## src/rtl/instr_decode_stage_if.sv

```systemverilog
// Fetch-side and execute-side handshake bundle for instr_decode_stage.
// slave: the decode stage's view. master: the driver/consumer view.
interface instr_decode_stage_if #(
    parameter int REG_W = 4,
    parameter int PC_W  = 32
);
    logic             in_valid;
    logic             in_ready;
    logic [31:0]      in_instr;
    logic [PC_W-1:0]  in_pc;
    logic             flush;
    logic             restart;
    logic             out_valid;
    logic             out_ready;
    logic [2:0]       out_class;
    logic [3:0]       out_cond;
    logic [3:0]       out_opcode;
    logic             out_set_cond;
    logic [REG_W-1:0] out_rn;
    logic [REG_W-1:0] out_rd;
    logic [REG_W-1:0] out_rm;
    logic             out_imm_sel;
    logic [31:0]      out_imm;
    logic [7:0]       out_shift;
    logic             out_mem_load;
    logic             out_mem_up;
    logic [11:0]      out_mem_offset;
    logic             out_branch_link;
    logic [31:0]      out_branch_off;
    logic [PC_W-1:0]  out_pc;
    logic             halted;
    logic [15:0]      cnt_alu;
    logic [15:0]      cnt_mem;
    logic [15:0]      cnt_branch;
    logic [15:0]      cnt_illegal;

    modport slave (
        input  in_valid, in_instr, in_pc, flush, restart, out_ready,
        output in_ready, out_valid, out_class, out_cond, out_opcode, out_set_cond,
               out_rn, out_rd, out_rm, out_imm_sel, out_imm, out_shift,
               out_mem_load, out_mem_up, out_mem_offset, out_branch_link,
               out_branch_off, out_pc, halted,
               cnt_alu, cnt_mem, cnt_branch, cnt_illegal
    );

    modport master (
        output in_valid, in_instr, in_pc, flush, restart, out_ready,
        input  in_ready, out_valid, out_class, out_cond, out_opcode, out_set_cond,
               out_rn, out_rd, out_rm, out_imm_sel, out_imm, out_shift,
               out_mem_load, out_mem_up, out_mem_offset, out_branch_link,
               out_branch_off, out_pc, halted,
               cnt_alu, cnt_mem, cnt_branch, cnt_illegal
    );
endinterface

```

## src/rtl/instr_decode_stage.sv

```systemverilog
// Instruction decode stage: decodes ARM-style words into a micro-op, buffers
// micro-ops in a FIFO_DEPTH-entry output FIFO, halts on the all-zero word.
// Optional: DECODE_PERF_CNT_EN builds saturating per-class decode counters;
// without it the cnt_* outputs are tied to zero.
module instr_decode_stage #(
    parameter int REG_W      = 4,
    parameter int PC_W       = 32,
    parameter int FIFO_DEPTH = 2
) (
    input  logic clk,
    input  logic rst_n,
    instr_decode_stage_if.slave bus
);

    localparam int unsigned PTR_W = (FIFO_DEPTH > 1) ? $clog2(FIFO_DEPTH) : 1;
    localparam int unsigned CNT_W = $clog2(FIFO_DEPTH + 1);

    typedef enum logic [2:0] {
        CLS_ALU     = 3'd0,
        CLS_MEM     = 3'd1,
        CLS_BX      = 3'd2,
        CLS_BRANCH  = 3'd3,
        CLS_HALT    = 3'd4,
        CLS_ILLEGAL = 3'd5
    } cls_e;

    typedef enum logic {
        ST_RUN,
        ST_HALTED
    } state_e;

    typedef struct packed {
        cls_e             cls;
        logic [3:0]       cond;
        logic [3:0]       opcode;
        logic             set_cond;
        logic [REG_W-1:0] rn;
        logic [REG_W-1:0] rd;
        logic [REG_W-1:0] rm;
        logic             imm_sel;
        logic [31:0]      imm;
        logic [7:0]       shift;
        logic             mem_load;
        logic             mem_up;
        logic [11:0]      mem_offset;
        logic             branch_link;
        logic [31:0]      branch_off;
        logic [PC_W-1:0]  pc;
    } entry_t;

    state_e           state, state_nx;
    entry_t           dec;
    entry_t           head;
    entry_t           mem [FIFO_DEPTH];
    logic [PTR_W-1:0] wr_ptr, rd_ptr;
    logic [CNT_W-1:0] count;
    logic             full, empty, push, pop;
    logic [4:0]       rot;
    logic [31:0]      imm8;

    function automatic logic [PTR_W-1:0] ptr_inc(input logic [PTR_W-1:0] p);
        if (p == PTR_W'(FIFO_DEPTH - 1)) return '0;
        return p + PTR_W'(1);
    endfunction

    assign full          = (count == CNT_W'(FIFO_DEPTH));
    assign empty         = (count == '0);
    assign bus.in_ready  = (state == ST_RUN) && !full;
    assign bus.out_valid = !empty;
    // flush wins over both sides, so neither handshake takes effect under it
    assign push          = bus.in_valid && bus.in_ready && !bus.flush;
    assign pop           = !empty && bus.out_ready && !bus.flush;
    assign bus.halted    = (state == ST_HALTED);

    // Decode the offered word into a fully populated entry; unused fields stay 0
    always_comb begin
        dec      = '0;
        dec.cls  = CLS_ALU;
        dec.cond = bus.in_instr[31:28];
        dec.pc   = bus.in_pc;
        rot      = {bus.in_instr[11:8], 1'b0};
        imm8     = {24'd0, bus.in_instr[7:0]};
        if (bus.in_instr == '0) begin
            dec.cls = CLS_HALT;
        end else if (bus.in_instr[27:4] == 24'h12FFF1) begin
            dec.cls = CLS_BX;
            dec.rm  = REG_W'(bus.in_instr[3:0]);
        end else if (bus.in_instr[27:26] == 2'b00) begin
            dec.cls      = CLS_ALU;
            dec.opcode   = bus.in_instr[24:21];
            dec.set_cond = bus.in_instr[20];
            dec.rn       = REG_W'(bus.in_instr[19:16]);
            dec.rd       = REG_W'(bus.in_instr[15:12]);
            dec.imm_sel  = bus.in_instr[25];
            if (bus.in_instr[25]) begin
                // shift by 32 yields 0, so rot==0 leaves imm8 unchanged
                dec.imm = (imm8 >> rot) | (imm8 << (6'd32 - {1'b0, rot}));
            end else begin
                dec.rm    = REG_W'(bus.in_instr[3:0]);
                dec.shift = bus.in_instr[11:4];
            end
        end else if (bus.in_instr[27:25] == 3'b010) begin
            dec.cls        = CLS_MEM;
            dec.mem_load   = bus.in_instr[20];
            dec.mem_up     = bus.in_instr[23];
            dec.rn         = REG_W'(bus.in_instr[19:16]);
            dec.rd         = REG_W'(bus.in_instr[15:12]);
            dec.mem_offset = bus.in_instr[11:0];
        end else if (bus.in_instr[27:25] == 3'b101) begin
            dec.cls         = CLS_BRANCH;
            dec.branch_link = bus.in_instr[24];
            dec.branch_off  = {{6{bus.in_instr[23]}}, bus.in_instr[23:0], 2'b00};
        end else begin
            dec.cls = CLS_ILLEGAL;
        end
    end

    // FIFO storage write
    always_ff @(posedge clk) begin
        if (push) mem[wr_ptr] <= dec;
    end

    // FIFO pointers and occupancy
    always_ff @(posedge clk or negedge rst_n) begin
        if (!rst_n) begin
            wr_ptr <= '0;
            rd_ptr <= '0;
            count  <= '0;
        end else if (bus.flush) begin
            wr_ptr <= '0;
            rd_ptr <= '0;
            count  <= '0;
        end else begin
            if (push) wr_ptr <= ptr_inc(wr_ptr);
            if (pop)  rd_ptr <= ptr_inc(rd_ptr);
            if (push && !pop)      count <= count + CNT_W'(1);
            else if (pop && !push) count <= count - CNT_W'(1);
        end
    end

    // Run/halt state register
    always_ff @(posedge clk or negedge rst_n) begin
        if (!rst_n) state <= ST_RUN;
        else        state <= state_nx;
    end

    // Run/halt next state: halt once a HALT word is accepted, resume on restart
    always_comb begin
        state_nx = state;
        case (state)
            ST_RUN:    if (push && dec.cls == CLS_HALT) state_nx = ST_HALTED;
            ST_HALTED: if (bus.restart) state_nx = ST_RUN;
            default:   state_nx = ST_RUN;
        endcase
    end

    // Head entry presented to the consumer; all zero while the FIFO is empty
    always_comb begin
        head = '0;
        if (!empty) head = mem[rd_ptr];
    end

    assign bus.out_class       = head.cls;
    assign bus.out_cond        = head.cond;
    assign bus.out_opcode      = head.opcode;
    assign bus.out_set_cond    = head.set_cond;
    assign bus.out_rn          = head.rn;
    assign bus.out_rd          = head.rd;
    assign bus.out_rm          = head.rm;
    assign bus.out_imm_sel     = head.imm_sel;
    assign bus.out_imm         = head.imm;
    assign bus.out_shift       = head.shift;
    assign bus.out_mem_load    = head.mem_load;
    assign bus.out_mem_up      = head.mem_up;
    assign bus.out_mem_offset  = head.mem_offset;
    assign bus.out_branch_link = head.branch_link;
    assign bus.out_branch_off  = head.branch_off;
    assign bus.out_pc          = head.pc;

`ifdef DECODE_PERF_CNT_EN
    logic [15:0] c_alu, c_mem, c_branch, c_illegal;

    // Saturating per-class counters of accepted words; flush does not touch them
    always_ff @(posedge clk or negedge rst_n) begin
        if (!rst_n) begin
            c_alu     <= '0;
            c_mem     <= '0;
            c_branch  <= '0;
            c_illegal <= '0;
        end else if (push) begin
            if (dec.cls == CLS_ALU && c_alu != '1)         c_alu     <= c_alu + 16'd1;
            if (dec.cls == CLS_MEM && c_mem != '1)         c_mem     <= c_mem + 16'd1;
            if (dec.cls == CLS_BRANCH && c_branch != '1)   c_branch  <= c_branch + 16'd1;
            if (dec.cls == CLS_ILLEGAL && c_illegal != '1) c_illegal <= c_illegal + 16'd1;
        end
    end

    assign bus.cnt_alu     = c_alu;
    assign bus.cnt_mem     = c_mem;
    assign bus.cnt_branch  = c_branch;
    assign bus.cnt_illegal = c_illegal;
`else
    assign bus.cnt_alu     = '0;
    assign bus.cnt_mem     = '0;
    assign bus.cnt_branch  = '0;
    assign bus.cnt_illegal = '0;
`endif

endmodule

```

## src/flat_wrapper.sv

```systemverilog
// flat-port wrapper written by rule: the top's interface ports become plain ports
module instr_decode_stage_flat 
#(
    parameter int REG_W      = 4,
    parameter int PC_W       = 32,
    parameter int FIFO_DEPTH = 2
)
  (clk, rst_n, bus_in_valid, bus_in_instr, bus_in_pc, bus_flush, bus_restart, bus_out_ready, bus_in_ready, bus_out_valid, bus_out_class, bus_out_cond, bus_out_opcode, bus_out_set_cond, bus_out_rn, bus_out_rd, bus_out_rm, bus_out_imm_sel, bus_out_imm, bus_out_shift, bus_out_mem_load, bus_out_mem_up, bus_out_mem_offset, bus_out_branch_link, bus_out_branch_off, bus_out_pc, bus_halted, bus_cnt_alu, bus_cnt_mem, bus_cnt_branch, bus_cnt_illegal);
  instr_decode_stage_if #(.REG_W(REG_W), .PC_W(PC_W)) bus_i ();
  input  logic clk;
  input  logic rst_n;
  input wire logic [$bits(bus_i.in_valid)-1:0] bus_in_valid;
  input wire logic [$bits(bus_i.in_instr)-1:0] bus_in_instr;
  input wire logic [$bits(bus_i.in_pc)-1:0] bus_in_pc;
  input wire logic [$bits(bus_i.flush)-1:0] bus_flush;
  input wire logic [$bits(bus_i.restart)-1:0] bus_restart;
  input wire logic [$bits(bus_i.out_ready)-1:0] bus_out_ready;
  output wire logic [$bits(bus_i.in_ready)-1:0] bus_in_ready;
  output wire logic [$bits(bus_i.out_valid)-1:0] bus_out_valid;
  output wire logic [$bits(bus_i.out_class)-1:0] bus_out_class;
  output wire logic [$bits(bus_i.out_cond)-1:0] bus_out_cond;
  output wire logic [$bits(bus_i.out_opcode)-1:0] bus_out_opcode;
  output wire logic [$bits(bus_i.out_set_cond)-1:0] bus_out_set_cond;
  output wire logic [$bits(bus_i.out_rn)-1:0] bus_out_rn;
  output wire logic [$bits(bus_i.out_rd)-1:0] bus_out_rd;
  output wire logic [$bits(bus_i.out_rm)-1:0] bus_out_rm;
  output wire logic [$bits(bus_i.out_imm_sel)-1:0] bus_out_imm_sel;
  output wire logic [$bits(bus_i.out_imm)-1:0] bus_out_imm;
  output wire logic [$bits(bus_i.out_shift)-1:0] bus_out_shift;
  output wire logic [$bits(bus_i.out_mem_load)-1:0] bus_out_mem_load;
  output wire logic [$bits(bus_i.out_mem_up)-1:0] bus_out_mem_up;
  output wire logic [$bits(bus_i.out_mem_offset)-1:0] bus_out_mem_offset;
  output wire logic [$bits(bus_i.out_branch_link)-1:0] bus_out_branch_link;
  output wire logic [$bits(bus_i.out_branch_off)-1:0] bus_out_branch_off;
  output wire logic [$bits(bus_i.out_pc)-1:0] bus_out_pc;
  output wire logic [$bits(bus_i.halted)-1:0] bus_halted;
  output wire logic [$bits(bus_i.cnt_alu)-1:0] bus_cnt_alu;
  output wire logic [$bits(bus_i.cnt_mem)-1:0] bus_cnt_mem;
  output wire logic [$bits(bus_i.cnt_branch)-1:0] bus_cnt_branch;
  output wire logic [$bits(bus_i.cnt_illegal)-1:0] bus_cnt_illegal;
  assign bus_i.in_valid = bus_in_valid;
  assign bus_i.in_instr = bus_in_instr;
  assign bus_i.in_pc = bus_in_pc;
  assign bus_i.flush = bus_flush;
  assign bus_i.restart = bus_restart;
  assign bus_i.out_ready = bus_out_ready;
  assign bus_in_ready = bus_i.in_ready;
  assign bus_out_valid = bus_i.out_valid;
  assign bus_out_class = bus_i.out_class;
  assign bus_out_cond = bus_i.out_cond;
  assign bus_out_opcode = bus_i.out_opcode;
  assign bus_out_set_cond = bus_i.out_set_cond;
  assign bus_out_rn = bus_i.out_rn;
  assign bus_out_rd = bus_i.out_rd;
  assign bus_out_rm = bus_i.out_rm;
  assign bus_out_imm_sel = bus_i.out_imm_sel;
  assign bus_out_imm = bus_i.out_imm;
  assign bus_out_shift = bus_i.out_shift;
  assign bus_out_mem_load = bus_i.out_mem_load;
  assign bus_out_mem_up = bus_i.out_mem_up;
  assign bus_out_mem_offset = bus_i.out_mem_offset;
  assign bus_out_branch_link = bus_i.out_branch_link;
  assign bus_out_branch_off = bus_i.out_branch_off;
  assign bus_out_pc = bus_i.out_pc;
  assign bus_halted = bus_i.halted;
  assign bus_cnt_alu = bus_i.cnt_alu;
  assign bus_cnt_mem = bus_i.cnt_mem;
  assign bus_cnt_branch = bus_i.cnt_branch;
  assign bus_cnt_illegal = bus_i.cnt_illegal;
  instr_decode_stage #(.REG_W(REG_W), .PC_W(PC_W), .FIFO_DEPTH(FIFO_DEPTH)) u_core (.clk(clk), .rst_n(rst_n), .bus(bus_i));
endmodule
```

## config.mk

```make
export PLATFORM = ihp-sg13g2
export DESIGN_NAME = instr_decode_stage_flat
export DESIGN_NICKNAME = d
export VERILOG_FILES = /design/src/rtl/instr_decode_stage_if.sv /design/src/rtl/instr_decode_stage.sv /design/src/flat_wrapper.sv
export SDC_FILE = /design/constraint.sdc
export NUM_CORES = 1
export LEC_CHECK = 0
export BUFFER_PORTS_ARGS = -buffer_cell sg13g2_buf_1
export CAP_MARGIN = 40
export CORE_MARGIN = 24
export CORE_UTILIZATION = 60
export CTS_BUF_LIST = sg13g2_buf_16
export DETAILED_ROUTE_END_ITERATION = 6
export PLACE_DENSITY = 0.87
export SYNTH_ARGS = -nofsm -noshare
export SYNTH_HDL_FRONTEND = slang
export SYNTH_SLANG_ARGS = --single-unit
```

## constraint.sdc

```tcl
create_clock -name clk -period 1.9 [get_ports clk]
set_input_delay 0.095 -clock clk [delete_from_list [all_inputs] [get_ports clk]]
set_output_delay 0.095 -clock clk [all_outputs]
set_load 0.005 [all_outputs]
```

==> summary by stage, run 1 <==
Floorplanning
The placeable core region is 42100 um2. The initial utilization of the core area, before any placement, comes to 60.9%. The die is 255 um wide. The die is 255 um tall. The top-level I/O count is 281. The area of the die is 64900 um2.

The number of core rows is 54. The tap cell count is 0.

Finish
The area of the multi-input gates is 10400 um2. The final net count is 2271. From synthesis to final layout, the design area changed by 24.2%. The post-route netlist has 3.54% of its cells at a drive strength greater than 1. After routing the design area is 31900 um2. Fill cells in the final layout number 1784.

The count of cells in the finished layout, fillers not included, comes to 2205. The share of the core filled with cells in the final layout is 75.7%. The diode insertion count for antenna repair is 0.

The sequential cells in the finished layout cover a total of 13600 um2.

Yosys
After synthesis the netlist holds a flip-flop and latch count of 277. After technology mapping, the gate count stands at 1607. The cell area that synthesis handed to floorplanning was 25700 um2. Averaged over all synthesized cells, the footprint is 16.0 um2.

The share of the Yosys chip area taken by registers is 52.9%. For this run, the number of Yosys warnings is 1. By area the synthesized netlist is led by sg13g2_dfrbpq_1 53%, sg13g2_nand2_1 11%, sg13g2_o21ai_1 6.6%. Counting distinct cell types in the post-synthesis netlist gives 33. The biggest area contributor in the post-synthesis netlist is sg13g2_dfrbpq_1. The top-area cell type share of the netlist area is 52.9%.

Critical path
The cell that appears most often on the critical path is sg13g2_buf_1. The cell depth of the worst flop-to-flop path is 7. The endpoint identified for the worst register-to-register timing path is u_core.mem[1][36]$_DFFE_PP_. The largest driver fanout on the critical path is 8. The kind of end point of the critical path is a primary output.

The slowest cell on the critical path is sg13g2_nor2_1. The critical path starts at u_core.count[1]$_DFFE_PN0P_. Data on the critical path is required at its endpoint by 1.80 ns. The start of the worst register-to-register path is u_core.count[1]$_DFFE_PN0P_. The depth of the critical timing path with buffers and inverters included is 6.

The delay contributed by the slowest stage of the critical path is 0.26 ns. The worst setup path is of the reg2out kind. The data arrival at the endpoint of the critical path is 1.52 ns. The kind of cell with the highest combined delay along the critical path is buffers and inverters. The worst setup path is launched from a register. The worst setup slack for register-to-register paths is 0.33 ns. In this run the worst setup path terminates at bus_out_shift[3]. The signal on the critical path passes through nor2_1, buf_2, buf_1, buf_1, a21oi_1, buf_1. The number of buffers and inverters on the critical path is 4.

Clock tree
The number of H-tree levels is 3. The TritonCTS clock tree is built. The buffers inserted during post-CTS setup optimization is 0. The buffer type at the clock tree root is sg13g2_buf_16. The number of buffers between clock root and the deepest sink is 3. The clock reaches the later pin of the worst-skew pair after 0.26 ns.

The number of instances resized during post-cts repair is 0. The clock transition at the registers of the reported paths is 0.02 ns. The number of buffers created by CTS is 44.

The hold-fix buffer count after cts is 4. The tree built by TritonCTS fans out to 277 sinks.

Timing
Setup repair after global routing left no endpoint under its margin. The ratio of final minimum period to clock period is 84.9%. The summed negative setup slack over all endpoints is 0 ns. For the pin with the worst max-slew slack, the measured transition is 0.508 ns. For the finished layout, the period the worst path requires is 1.61 ns. The worst pin sits at a relative slew slack of 79.7%.

Setup violations remaining at the end of the flow were counted as 0. The count of final hold-check violations is 0. The number of slew-limit violations in the final report is 0. The maximum clock skew at final layout is 0.00414 ns.

The highest clock rate is 620 MHz. The number of max-fanout violations in the final report is 0.

Global routing
The Metal4 track utilization from global routing is 0.527%. The Metal3 layer usage reported by global route is 17.9%. The aggregate global-route resource usage is 12.0%. The initial antenna violation count is 0.

Summed over all layers, the global routing overflow is 0. The via count of the first global-routing pass is 12500. The global routing usage on Metal2 is 31.3%.

The global-route wire length before repair is 91000 um. Entering global routing, the biggest net connects 9 pins. The layer carrying the most global-route usage is Metal2.

Pwr
The maximum resistive drop on vdd is 0.0173 V. The total power density per cell area is 510 nW/um2. Power comes to 16.2 mW. For this design the static power due to leakage is 841 nW.

Worst hold path
The path type of the worst min-delay path is in2reg. Along the worst hold path, the cell count comes to 3.

Job
The count of maximum capacitance violations is 0.

Placement
Including well taps, the total number of placed cells is 2150. The instance area after placement is 29600 um2. The count of port buffers added during placement is 214. The HPWL after detailed placement is 48000 um. The routability congestion estimate is 0.564.

Drt
The detail-routed via count per cell is 5.76. After detailed routing, the average wire length per cell comes to 27.5 um. The number of optimization iterations in the first detailed-route pass is 4.

The number of DRC violations after detailed routing is 0. The detailed-route wire length is 60700 um. Once detail routing completed, the nets flagged for antenna violations numbered 0.

The final route contains 12700 vias. The number of DRC markers after the initial detailed-route iteration is 921.

Outcome
The flow ran to the end, and the final reports show no timing, DRC or antenna violations.
power by group:
| group | internal (mW) | switching [mW] |
|---|---|---|
| sequential | 8.89 | 0.265 |
| combinational | 0.673 | 0.864 |
| clock | 3.75 | 1.80 |
cell type report:
cell class	count	share of cell area [%]
clock buffers	49	6.97
clock inverters	1	0.0341
inverters	15	0.256
multi-input cells	1109	32.5
flip-flops and latches	277	42.6
tie cells	338	7.69
repair buffers	416	9.96
Yosys cell counts, drive strengths merged:
master and number:
nand4 12, or3 1, tielo 1, nand3b 4, or2 3, xor2 1
o21ai 187, and4 1, nor3 9, and3 9, a21o 10, a21oi 143
or4 2, nor2 18, nor4 9, nand2b 145, buf 204, xnor2 3
dfrbpq 277, nor2b 10, inv 15, mux2 93, nand2 393, a22oi 18
nand3 24, tiehi 1, and2 14
worst min-delay path, delay by kind of cell:
kind,cells,cell delay (ns)
compound gates,1,0.04
buf+inv,1,0.05
simple gates,1,0.07
per-layer routing:
| layer | vias to the layer above | wire length, um | share of wire [%] |
|---|---|---|---|
| Metal5 | - | 28 | 0.046 |
| Metal4 | 6 | 3440 | 5.7 |
| Metal3 | 495 | 25500 | 42 |
| Metal2 | 5843 | 31800 | 52 |
| Metal1 | 6350 | - | - |
placed cells by master (no fill, tap or decap), drive strengths merged:
| cell | count |
|---|---|
| a21o | 10 |
| a21oi | 143 |
| a22oi | 18 |
| and2 | 14 |
| and3 | 9 |
| and4 | 1 |
| buf | 460 |
| dfrbpq | 277 |
| dlygate4sd3 | 5 |
| inv | 16 |
| mux2 | 93 |
| nand2 | 393 |
| nand2b | 145 |
| nand3 | 24 |
| nand3b | 4 |
| nand4 | 12 |
| nor2 | 18 |
| nor2b | 10 |
| nor3 | 9 |
| nor4 | 9 |
| o21ai | 187 |
| or2 | 3 |
| or3 | 1 |
| or4 | 2 |
| tiehi | 272 |
| tielo | 66 |
| xnor2 | 3 |
| xor2 | 1 |
cell families (layout without fill, tap and decap cells):
kind of cell           after synthesis  after routing  synth area share, %
other                                2            338               0.0566
multiplexers                        93             93                 6.58
buffers and inverters              219            481                 6.66
XOR/XNOR                             4              4                0.226
AND/OR/NAND/NOR                    654            654                 20.7
AO/OA/AOI/OAI                      358            358                 12.9
flip-flops                         277            277                 52.9
how the worst min path moves through the flow:
stage	end	from	slack, ns
final	u_core.bus.halted$_DFF_PN0_	bus_restart	0.04
after global routing	u_core.mem[0][29]$_DFFE_PP_	bus_in_pc[29]	0.003
after CTS	u_core.mem[0][27]$_DFFE_PP_	bus_in_pc[27]	0.0009
after detailed placement	u_core.mem[1][122]$_DFFE_PP_	u_core.mem[1][122]$_DFFE_PP_	0.28
after global placement	u_core.mem[0][66]$_DFFE_PP_	u_core.mem[0][66]$_DFFE_PP_	0.27
after floorplan	u_core.count[0]$_DFFE_PN0P_	bus_flush	0.15
registers in the layout, summed over array words and instances (netlist names):
name,flops
u_core.bus.halted,1
u_core.count,2
u_core.mem,272
u_core.rd_ptr,1
u_core.wr_ptr,1
through the flow:
step	setup WS, ns	hold slack [ns]
final	0.287	0.0363
after global routing	0.110	0.00345
after CTS	0.244	0.000862
after detailed placement	0.310	0.276
after global placement	0.392	0.271
after floorplan	0.771	0.148
No activity file was read; power rests on OpenSTA's default activity.
==> run 2, diff against run 1 <==
--- a/config.mk
+++ b/config.mk
@@ -5,13 +5,14 @@
 export SDC_FILE = /design/constraint.sdc
 export NUM_CORES = 1
 export LEC_CHECK = 0
+export ABC_AREA = 1
 export BUFFER_PORTS_ARGS = -buffer_cell sg13g2_buf_1
 export CAP_MARGIN = 40
 export CORE_MARGIN = 24
-export CORE_UTILIZATION = 60
+export CORE_UTILIZATION = 51
 export CTS_BUF_LIST = sg13g2_buf_16
 export DETAILED_ROUTE_END_ITERATION = 6
-export PLACE_DENSITY = 0.87
+export PLACE_DENSITY = 0.78
 export SYNTH_ARGS = -nofsm -noshare
 export SYNTH_HDL_FRONTEND = slang
 export SYNTH_SLANG_ARGS = --single-unit
==> constraint.sdc (replaced) <==
create_clock -name clk -period 1.4 [get_ports clk]
set_input_delay 0.07 -clock clk [delete_from_list [all_inputs] [get_ports clk]]
set_output_delay 0.07 -clock clk [all_outputs]
set_load 0.005 [all_outputs]
==> summary by stage, run 2 <==
Floorplanning
The die is 275 um wide. The top-level I/O count is 281. The area of the die is 75800 um2. After floorplanning, the core was sized to cover 50600 um2. From bottom edge to top edge, the die measures 275 um. The tap cell count is 0. The starting utilization of the core area is 52.1%. The floorplan has 59 rows.

Outcome
The run finished with clean final reports.

Yosys
The number of warnings issued by yosys is 1. The commonest register cell after synthesis is sg13g2_dfrbpq_1. The count of different cell masters after synthesis is 31. After synthesis, the most frequently instantiated cells are 332 x sg13g2_nand2_1, 277 x sg13g2_dfrbpq_1, 209 x sg13g2_inv_1, 201 x sg13g2_o21ai_1, 178 x sg13g2_nor2_1. The cell area after technology mapping is 26400 um2.

Of the post-synthesis cell area, the part taken by muxes is 3.17%. The synthesized instance count is 1783. The simple-gate portion of the synthesized area is 18.7%. The library cell occupying the most area in the post-synthesis netlist is sg13g2_dfrbpq_1. Ranked by total cell area, the synthesized netlist is headed by sg13g2_dfrbpq_1 51%, sg13g2_nand2_1 9.1%, sg13g2_o21ai_1 6.9%. The number of synthesized register bits is 277.

The synthesized netlist devotes 0.110% of its cell area to XOR and XNOR gates. The synthesized netlist devotes 15.0% of its cell area to compound gates. The most frequent cell after synthesis is sg13g2_nand2_1. The largest family of logic cells by synthesized area is simple AND/OR/NAND/NOR gates. The per-instance average area after synthesis is 14.8 um2. The top-area cell type share of the netlist area is 51.5%. Sequential elements use 51.5% of the synthesized area.

Clock tree
The clock transition at the registers of the reported paths is 0.03 ns. The number of buffers created by CTS is 44. The number of buffers between clock root and the deepest sink is 3.

TritonCTS built the clock tree. In this run the number of H-tree levels came out at 3. The clock latency at the later pin of the worst-skew pair is 0.26 ns. The buffer type at the clock tree root is sg13g2_buf_16. The clock drives 277 sinks.

Placement
The post-detailed-placement half-perimeter wirelength is 51100 um. Routability-driven placement finished with a final weighted congestion of 0.536. The count of port buffers added during placement is 214. The number of cells in the design after placement is 2362.

Finish
The layout has 2552 filler cells. In the final layout, the registers with the most flip-flops are u_core.mem (272), u_core.count (2). The finished layout holds 2452 standard cells, fillers aside. After the last flow step, the layout net total stands at 2518. The area added between synthesis and finish is 27.3%. The most frequent standard cell in the layout excluding fill and tap cells is sg13g2_buf_1. 0 antenna diodes ended up in the layout.

In the layout the commonest cells are 352 x sg13g2_buf_1, 332 x sg13g2_nand2_1, 274 x sg13g2_dfrbpq_1. The area occupied by registers is 13600 um2. More flip-flops sit in one register than any other, and that register is u_core.mem. The flip-flop count of the largest register, all copies and words added is 272.

The post-route netlist has 6.73% of its cells at a drive strength greater than 1. The area of the multi-input gates is 9770 um2.

Worst hold path
For hold timing, the worst endpoint is u_core.mem[0][136]$_DFFE_PP_. The number of cells on the worst hold path is 3. In this run the most critical hold path is launched from bus_in_instr[24]. The path type of the worst min-delay path is in2reg.

Timing
For the pin with the worst max-slew slack, the measured transition is 0.361 ns. The clock arrives with 0.00696 ns of skew. Of the available clock period, the critical path in the final layout requires 94.4%.

The highest clock rate is 756 MHz. Headroom to the max-slew limit came out at 85.6%. The count of final hold-check violations came to 0. Setup violations remaining at the end of the flow were counted as 0.

The clock period could shrink to 1.32 ns. Summed over all failing endpoints, the final setup total negative slack is 0 ns. The number of slew-limit violations in the final report is 0. The number of max-fanout violations in the final report is 0.

Critical path
The critical path contains buffers and inverters numbering 6 combined. STA classifies the critical path startpoint as a register. The kind of end point of the critical path is a primary output. The endpoint of the lowest-slack register-to-register path is u_core.mem[1][11]$_DFFE_PP_. The critical path is of the reg2out type. By instance count, the cell type seen most on the critical path is sg13g2_buf_2. The signal on the critical path passes through inv_2, buf_4, buf_8, buf_2, buf_2, a221oi_1, buf_2.

The worst path required time is 1.33 ns. The data arrival at the endpoint of the critical path is 1.25 ns. On the critical path the largest part of the delay comes from buffers and inverters. The cell depth of the worst flop-to-flop path is 9. The start of the worst register-to-register path is u_core.count[0]$_DFFE_PN0P_. Along the worst path, the maximum fanout reaches 6.

The worst setup slack for register-to-register paths is 0.11 ns. In this design, the stage delay of the slowest critical-path cell is 0.21 ns. The largest individual stage delay along the critical path comes from the cell sg13g2_dfrbpq_2. The depth of the critical timing path with buffers and inverters included is 7.

Drt
The detail-routed via count per cell is 5.55. In the routed design, unresolved DRC markers number 0. The overall via count from detail_route is 13600.

The number of optimization iterations in the first detailed-route pass is 7. After the first detailed-routing iteration, the DRC count stood at 1009. Wires add up to 64300 um. The mean routed wirelength per cell is 26.2 um.

Once detail routing completed, the nets flagged for antenna violations numbered 0.

Global routing
The global-route wire length before repair is 96600 um. The initial antenna violation count is 0. The global-route congestion overflow total is 0. The pin count of the biggest net entering global routing is 9. The aggregate global-route resource usage is 10.8%. The via count of the first global-routing pass came to 13500.

Pwr
For this design the static power due to leakage is 1260 nW. The total power density per cell area is 866 nW/um2. VDD sags by at most 0.0235 V.

Job
The tool flagged a number of max-cap violations equal to 0.
run 2: cell count changes in the layout (fill, tap and decap cells not counted), moves of 14 or more:
cell / previous run / this run
sg13g2_a221oi_1: 0 / 48
sg13g2_o21ai_1: 187 / 201
sg13g2_dlygate4sd3_1: 5 / 39
sg13g2_nand2b_1: 145 / 5
sg13g2_inv_1: 15 / 207
sg13g2_nor2_1: 16 / 178
sg13g2_buf_1: 387 / 352
sg13g2_a22oi_1: 18 / 1
sg13g2_buf_8: 4 / 18
sg13g2_nand4_1: 12 / 33
sg13g2_mux2_1: 93 / 46
sg13g2_nand2_1: 393 / 332
sg13g2_nand3_1: 24 / 53
sg13g2_buf_2: 18 / 64
run 2: cell families after synthesis:
logic type             Yosys count
multiplexers                    46
AND/OR/NAND/NOR                636
AO/OA/AOI/OAI                  405
buffers and inverters          415
flip-flops                     277
other                            2
XOR/XNOR                         2
run 2: worst max path at each step:
stage / startpoint / slack [ns] / endpoint
floorplan: u_core.count[0]$_DFFE_PN0P_ / 0.23 / u_core.mem[0][45]$_DFFE_PP_
global placement: u_core.count[0]$_DFFE_PN0P_ / 0.09 / u_core.mem[0][16]$_DFFE_PP_
detailed placement: u_core.count[0]$_DFFE_PN0P_ / 0.005 / u_core.mem[0][20]$_DFFE_PP_
CTS: u_core.count[1]$_DFFE_PN0P_ / 0.0003 / bus_out_rd[0]
global route: u_core.count[0]$_DFFE_PN0P_ / -0.007 / u_core.mem[1][11]$_DFFE_PP_
finish: u_core.count[0]$_DFFE_PN0P_ / 0.08 / bus_out_branch_off[22]
run 2: power by group:
part | internal (mW) | total [mW] | switching (mW)
sequential | 14.1 | 14.8 | 0.692
combinational | 2.66 | 6.73 | 4.07
clock | 5.09 | 7.56 | 2.46
run 2: stage by stage:
stage               power (mW)  hold slack (ns)  util, %  instance area (um2)  worst slack [ns]
floorplan                 18.5            0.167        -                28800             0.227
finish                    29.1           0.0427     66.3                33600            0.0780
global placement          21.0            0.244     60.3                30500            0.0897
CTS                       29.0          0.00719     66.1                33500          0.000255
detailed placement        21.3            0.251     60.3                30500           0.00480
global route              30.4           0.0265     66.3                33600          -0.00742
run 2: worst min-delay path, cell delays in order:
cell and delay, ns:
sg13g2_buf_1 0.09, sg13g2_nand4_1 0.06, sg13g2_nand2_1 0.05
run 2: area by class of cell:
cell class | instances | area share, %
Tie cell | 338 | 7.31
Sequential cell | 277 | 40.4
Timing Repair Buffer | 483 | 12.9
Inverter | 215 | 3.55
Clock buffer | 49 | 6.62
Multi-Input combinational cell | 1089 | 29.1
Clock inverter | 1 | 0.0324
run 2: timing repair:
item	4_1_cts	5_1_grt
pin swaps	2	1
hold buffers	39	0
setup buffers	0	1
resized for setup	17	33
setup endpoints to repair	97	176
hold endpoints to repair	74	0
run 2: per-layer routing:
layer | track usage [%] | routed length (um)
Metal5 | 0 | 18
Metal4 | 0.489 | 3180
Metal3 | 16.3 | 26800
Metal2 | 27.7 | 34300
==> run 3, diff against run 2 <==
--- a/config.mk
+++ b/config.mk
@@ -9,10 +9,10 @@
 export BUFFER_PORTS_ARGS = -buffer_cell sg13g2_buf_1
 export CAP_MARGIN = 40
 export CORE_MARGIN = 24
-export CORE_UTILIZATION = 51
-export CTS_BUF_LIST = sg13g2_buf_16
+export CORE_UTILIZATION = 52
+export CTS_BUF_LIST = sg13g2_buf_4 sg13g2_buf_8
 export DETAILED_ROUTE_END_ITERATION = 6
-export PLACE_DENSITY = 0.78
+export PLACE_DENSITY = 0.8
 export SYNTH_ARGS = -nofsm -noshare
 export SYNTH_HDL_FRONTEND = slang
 export SYNTH_SLANG_ARGS = --single-unit
==> summary by stage, run 3 (synthesis results as in run 2) <==
Global routing
The initial antenna violation count is 0. After global routing the overflow that remains totals 0. The via count of the first global-routing pass is 13500. Global routing consumed, over all layers together, 10.9% of the routing resources.

The first global-routing pass estimated 94400 um of wire. Entering global routing, the biggest net connects 9 pins.

Drt
The overall via count from detail_route is 13700. The total length of routed Metal3 wires is 26400 um. The post-detailed-route count of antenna-violating nets is 0. The detailed-route wire length is 63800 um. Dividing the detail-routed wire length by the instance count gives 25.8 um. The highest layer touched by signal routing is Metal5.

The number of optimization iterations in the first detailed-route pass is 4. After detailed routing, the number of vias per cell comes to 5.55. The routed length on Metal4 is 2960 um. The number of DRC violations after detailed routing is 0. The number of DRC markers after the initial detailed-route iteration is 843. The detailed router put a total of 34400 um of wire on Metal2.

Critical path
Across all register-to-register paths, the minimum setup slack is 0.09 ns. The start of the worst register-to-register path is u_core.count[1]$_DFFE_PN0P_. STA classifies the critical path endpoint as a register. At the worst endpoint, the required time is 1.57 ns. The endpoint identified for the worst register-to-register timing path is u_core.mem[0][136]$_DFFE_PP_. The classification of the worst setup path is reg2reg. The largest driver fanout on the critical path is 8. The critical path capture point is u_core.mem[0][136]$_DFFE_PP_. The critical path starts at u_core.count[1]$_DFFE_PN0P_. For the worst flop-to-flop path, the logic depth is 8.

The sort of element at the start of the critical path is a register. The data arrival at the endpoint of the critical path is 1.48 ns.

Timing
For the final database, setup skew stands at 0.0129 ns. The clock period could shrink to 1.31 ns. The worst setup slack after layout is 0.0909 ns. Timing would allow up to 764 MHz. Setup violations remaining at the end of the flow were counted as 0. The relative slew slack is 87.2%.

The number of max-fanout violations in the final report is 0. The summed negative setup slack over all endpoints is 0 ns. The count of final hold-check violations was 0. Of the available clock period, the critical path in the final layout requires 93.5%.

The actual transition at the worst max-transition pin is 0.320 ns. Setup repair after global routing could not meet its margin everywhere. The number of slew-limit violations in the final report is 0.

Finish
The post-route netlist has 7.27% of its cells at a drive strength greater than 1. The count of cells in the finished layout, fillers not included, comes to 2476. The number of inserted filler cells in the final layout is 2458. The diode insertion count for antenna repair is 0. The area growth from synthesis to layout is 24.6%.

The share of the core filled with cells in the final layout is 66.6%. The finished cells cover 32900 um2. The register with the most flip-flops in the layout has 272 of them.

Leaving out fill and tap cells, the most frequent cells in the layout are 355 x sg13g2_buf_1, 332 x sg13g2_nand2_1, 277 x sg13g2_dfrbpq_1. The most frequent standard cell in the layout excluding fill and tap cells is sg13g2_buf_1. The final net count is 2540. The largest registers in the layout are u_core.mem (272), u_core.count (2). The register bank with the most flops is u_core.mem.

Floorplanning
The tap cell count is 0. From bottom edge to top edge, the die measures 273 um. The floorplan step defined a die boundary enclosing 74600 um2. For this configuration, the core starts out at a cell density of 53.4%. The number of core rows is 58.

281 I/O pins were placed. The placeable core region is 49400 um2. The floorplan step set the die width to 273 um.

Worst hold path
The path type of the worst min-delay path is in2reg.

Pwr
Across the VDD grid, the largest voltage drop is 0.0130 V. The total power density per cell area is 805 nW/um2. The internal cell power is 19.6 mW.

For this design the total switching power over the nets is 6.89 mW. Of the total power, the share spent switching nets is 26.0%. Summed over all cells, the static leakage comes to 1210 nW. The combinational cell fraction of total power is 26.7%. The clock network power share is 17.5%. The share of power burned in registers is 55.8%.

Placement
The worst-case setup slack after placement is 0.0396 ns. The count of port buffers added during placement is 214. The placed instances occupy a cell area of 30700 um2. The routability congestion estimate is 0.519. The HPWL after detailed placement is 51300 um.

The number of cells in the design after placement is 2378.

Clock tree
Clock tree synthesis inserted a total of 44 buffers. The number of buffers between clock root and the deepest sink is 3. The clock drives 277 sinks. The number of H-tree levels is 3. The clock transition at the registers of the reported paths is 0.03 ns. The TritonCTS clock tree is built.

Clock tree synthesis selected as its root buffer the cell sg13g2_buf_8. The clock latency at the later pin of the worst-skew pair is 0.29 ns.

Outcome
The flow ran to the end, and the final reports show no timing, DRC or antenna violations.

Job
The count of maximum capacitance violations is 0.
## run 3: cell types whose count changed in the layout (fill, tap and decap cells not counted), sizes merged
cell	delta
inv	+2
buf	+20
dlygate4sd3	+2
## run 3: stage by stage
step | power, mW | hold WS (ns)
6_report | 26.4 | 0.0316
2_1_floorplan | 18.5 | 0.167
4_1_cts | 26.2 | 0.00204
3_5_place_dp | 21.4 | 0.249
5_1_grt | 27.7 | 0.00302
3_3_place_gp | 21.1 | 0.245
## run 3: worst max-delay path: stages, from the launching register on
cell and delay, ns:
sg13g2_dfrbpq_1 0.22, sg13g2_a21oi_1 0.14, sg13g2_nand2_2 0.12, sg13g2_nor3_2 0.11, sg13g2_buf_4 0.16, sg13g2_buf_2 0.15, sg13g2_buf_8 0.12, sg13g2_nand4_1 0.13
sg13g2_nand2_1 0.06
## run 3: cell type report
type	instances	area, um2	share of cell area (%)
inverters	215	1190	3.63
repair buffers	505	4690	14.3
clock inverters	3	16.3	0.0497
tie cells	338	2450	7.47
multi-input cells	1089	9780	29.8
clock buffers	49	1160	3.52
flip-flops and latches	277	13600	41.3
## run 3: how the worst min path moves through the flow
stage                     startpoint                           end  slack (ns)  depth (start not counted)
floorplan                      rst_n   u_core.bus.halted$_DFF_PN0_        0.17                          0
global placement       bus_in_pc[11]   u_core.mem[1][11]$_DFFE_PP_        0.25                          3
detailed placement     bus_in_pc[13]   u_core.mem[1][13]$_DFFE_PP_        0.25                          3
CTS                 bus_in_instr[18]  u_core.mem[0][130]$_DFFE_PP_       0.002                          3
global route        bus_in_instr[18]  u_core.mem[1][130]$_DFFE_PP_       0.003                          3
finish              bus_in_instr[18]  u_core.mem[0][130]$_DFFE_PP_        0.03                          3
## run 3: power groups by stage
stage | clock (mW) | sequential (mW) | combinational, mW
4_1_cts | 4.65 | 14.7 | 6.78
6_report | 4.63 | 14.7 | 7.07
3_5_place_dp | 0 | 14.8 | 6.58
2_1_floorplan | 0 | 14.6 | 3.87
3_3_place_gp | 0 | 14.8 | 6.35
5_1_grt | 4.93 | 14.9 | 7.92
## run 3: routing by layer
layer   vias to the layer above  global-route usage (%)
Metal1                     6996                       -
Metal2                     6250                    28.0
Metal3                      490                    16.4
Metal4                        6                   0.268
Metal5                        -                       0
## run 3: what timing repair did
action	in CTS	in global routing
setup endpoints to repair	65	226
resized for setup	16	65
pin swaps	1	3
setup buffers	1	4
hold buffers	41	0
endpoints found under the hold margin	80	0
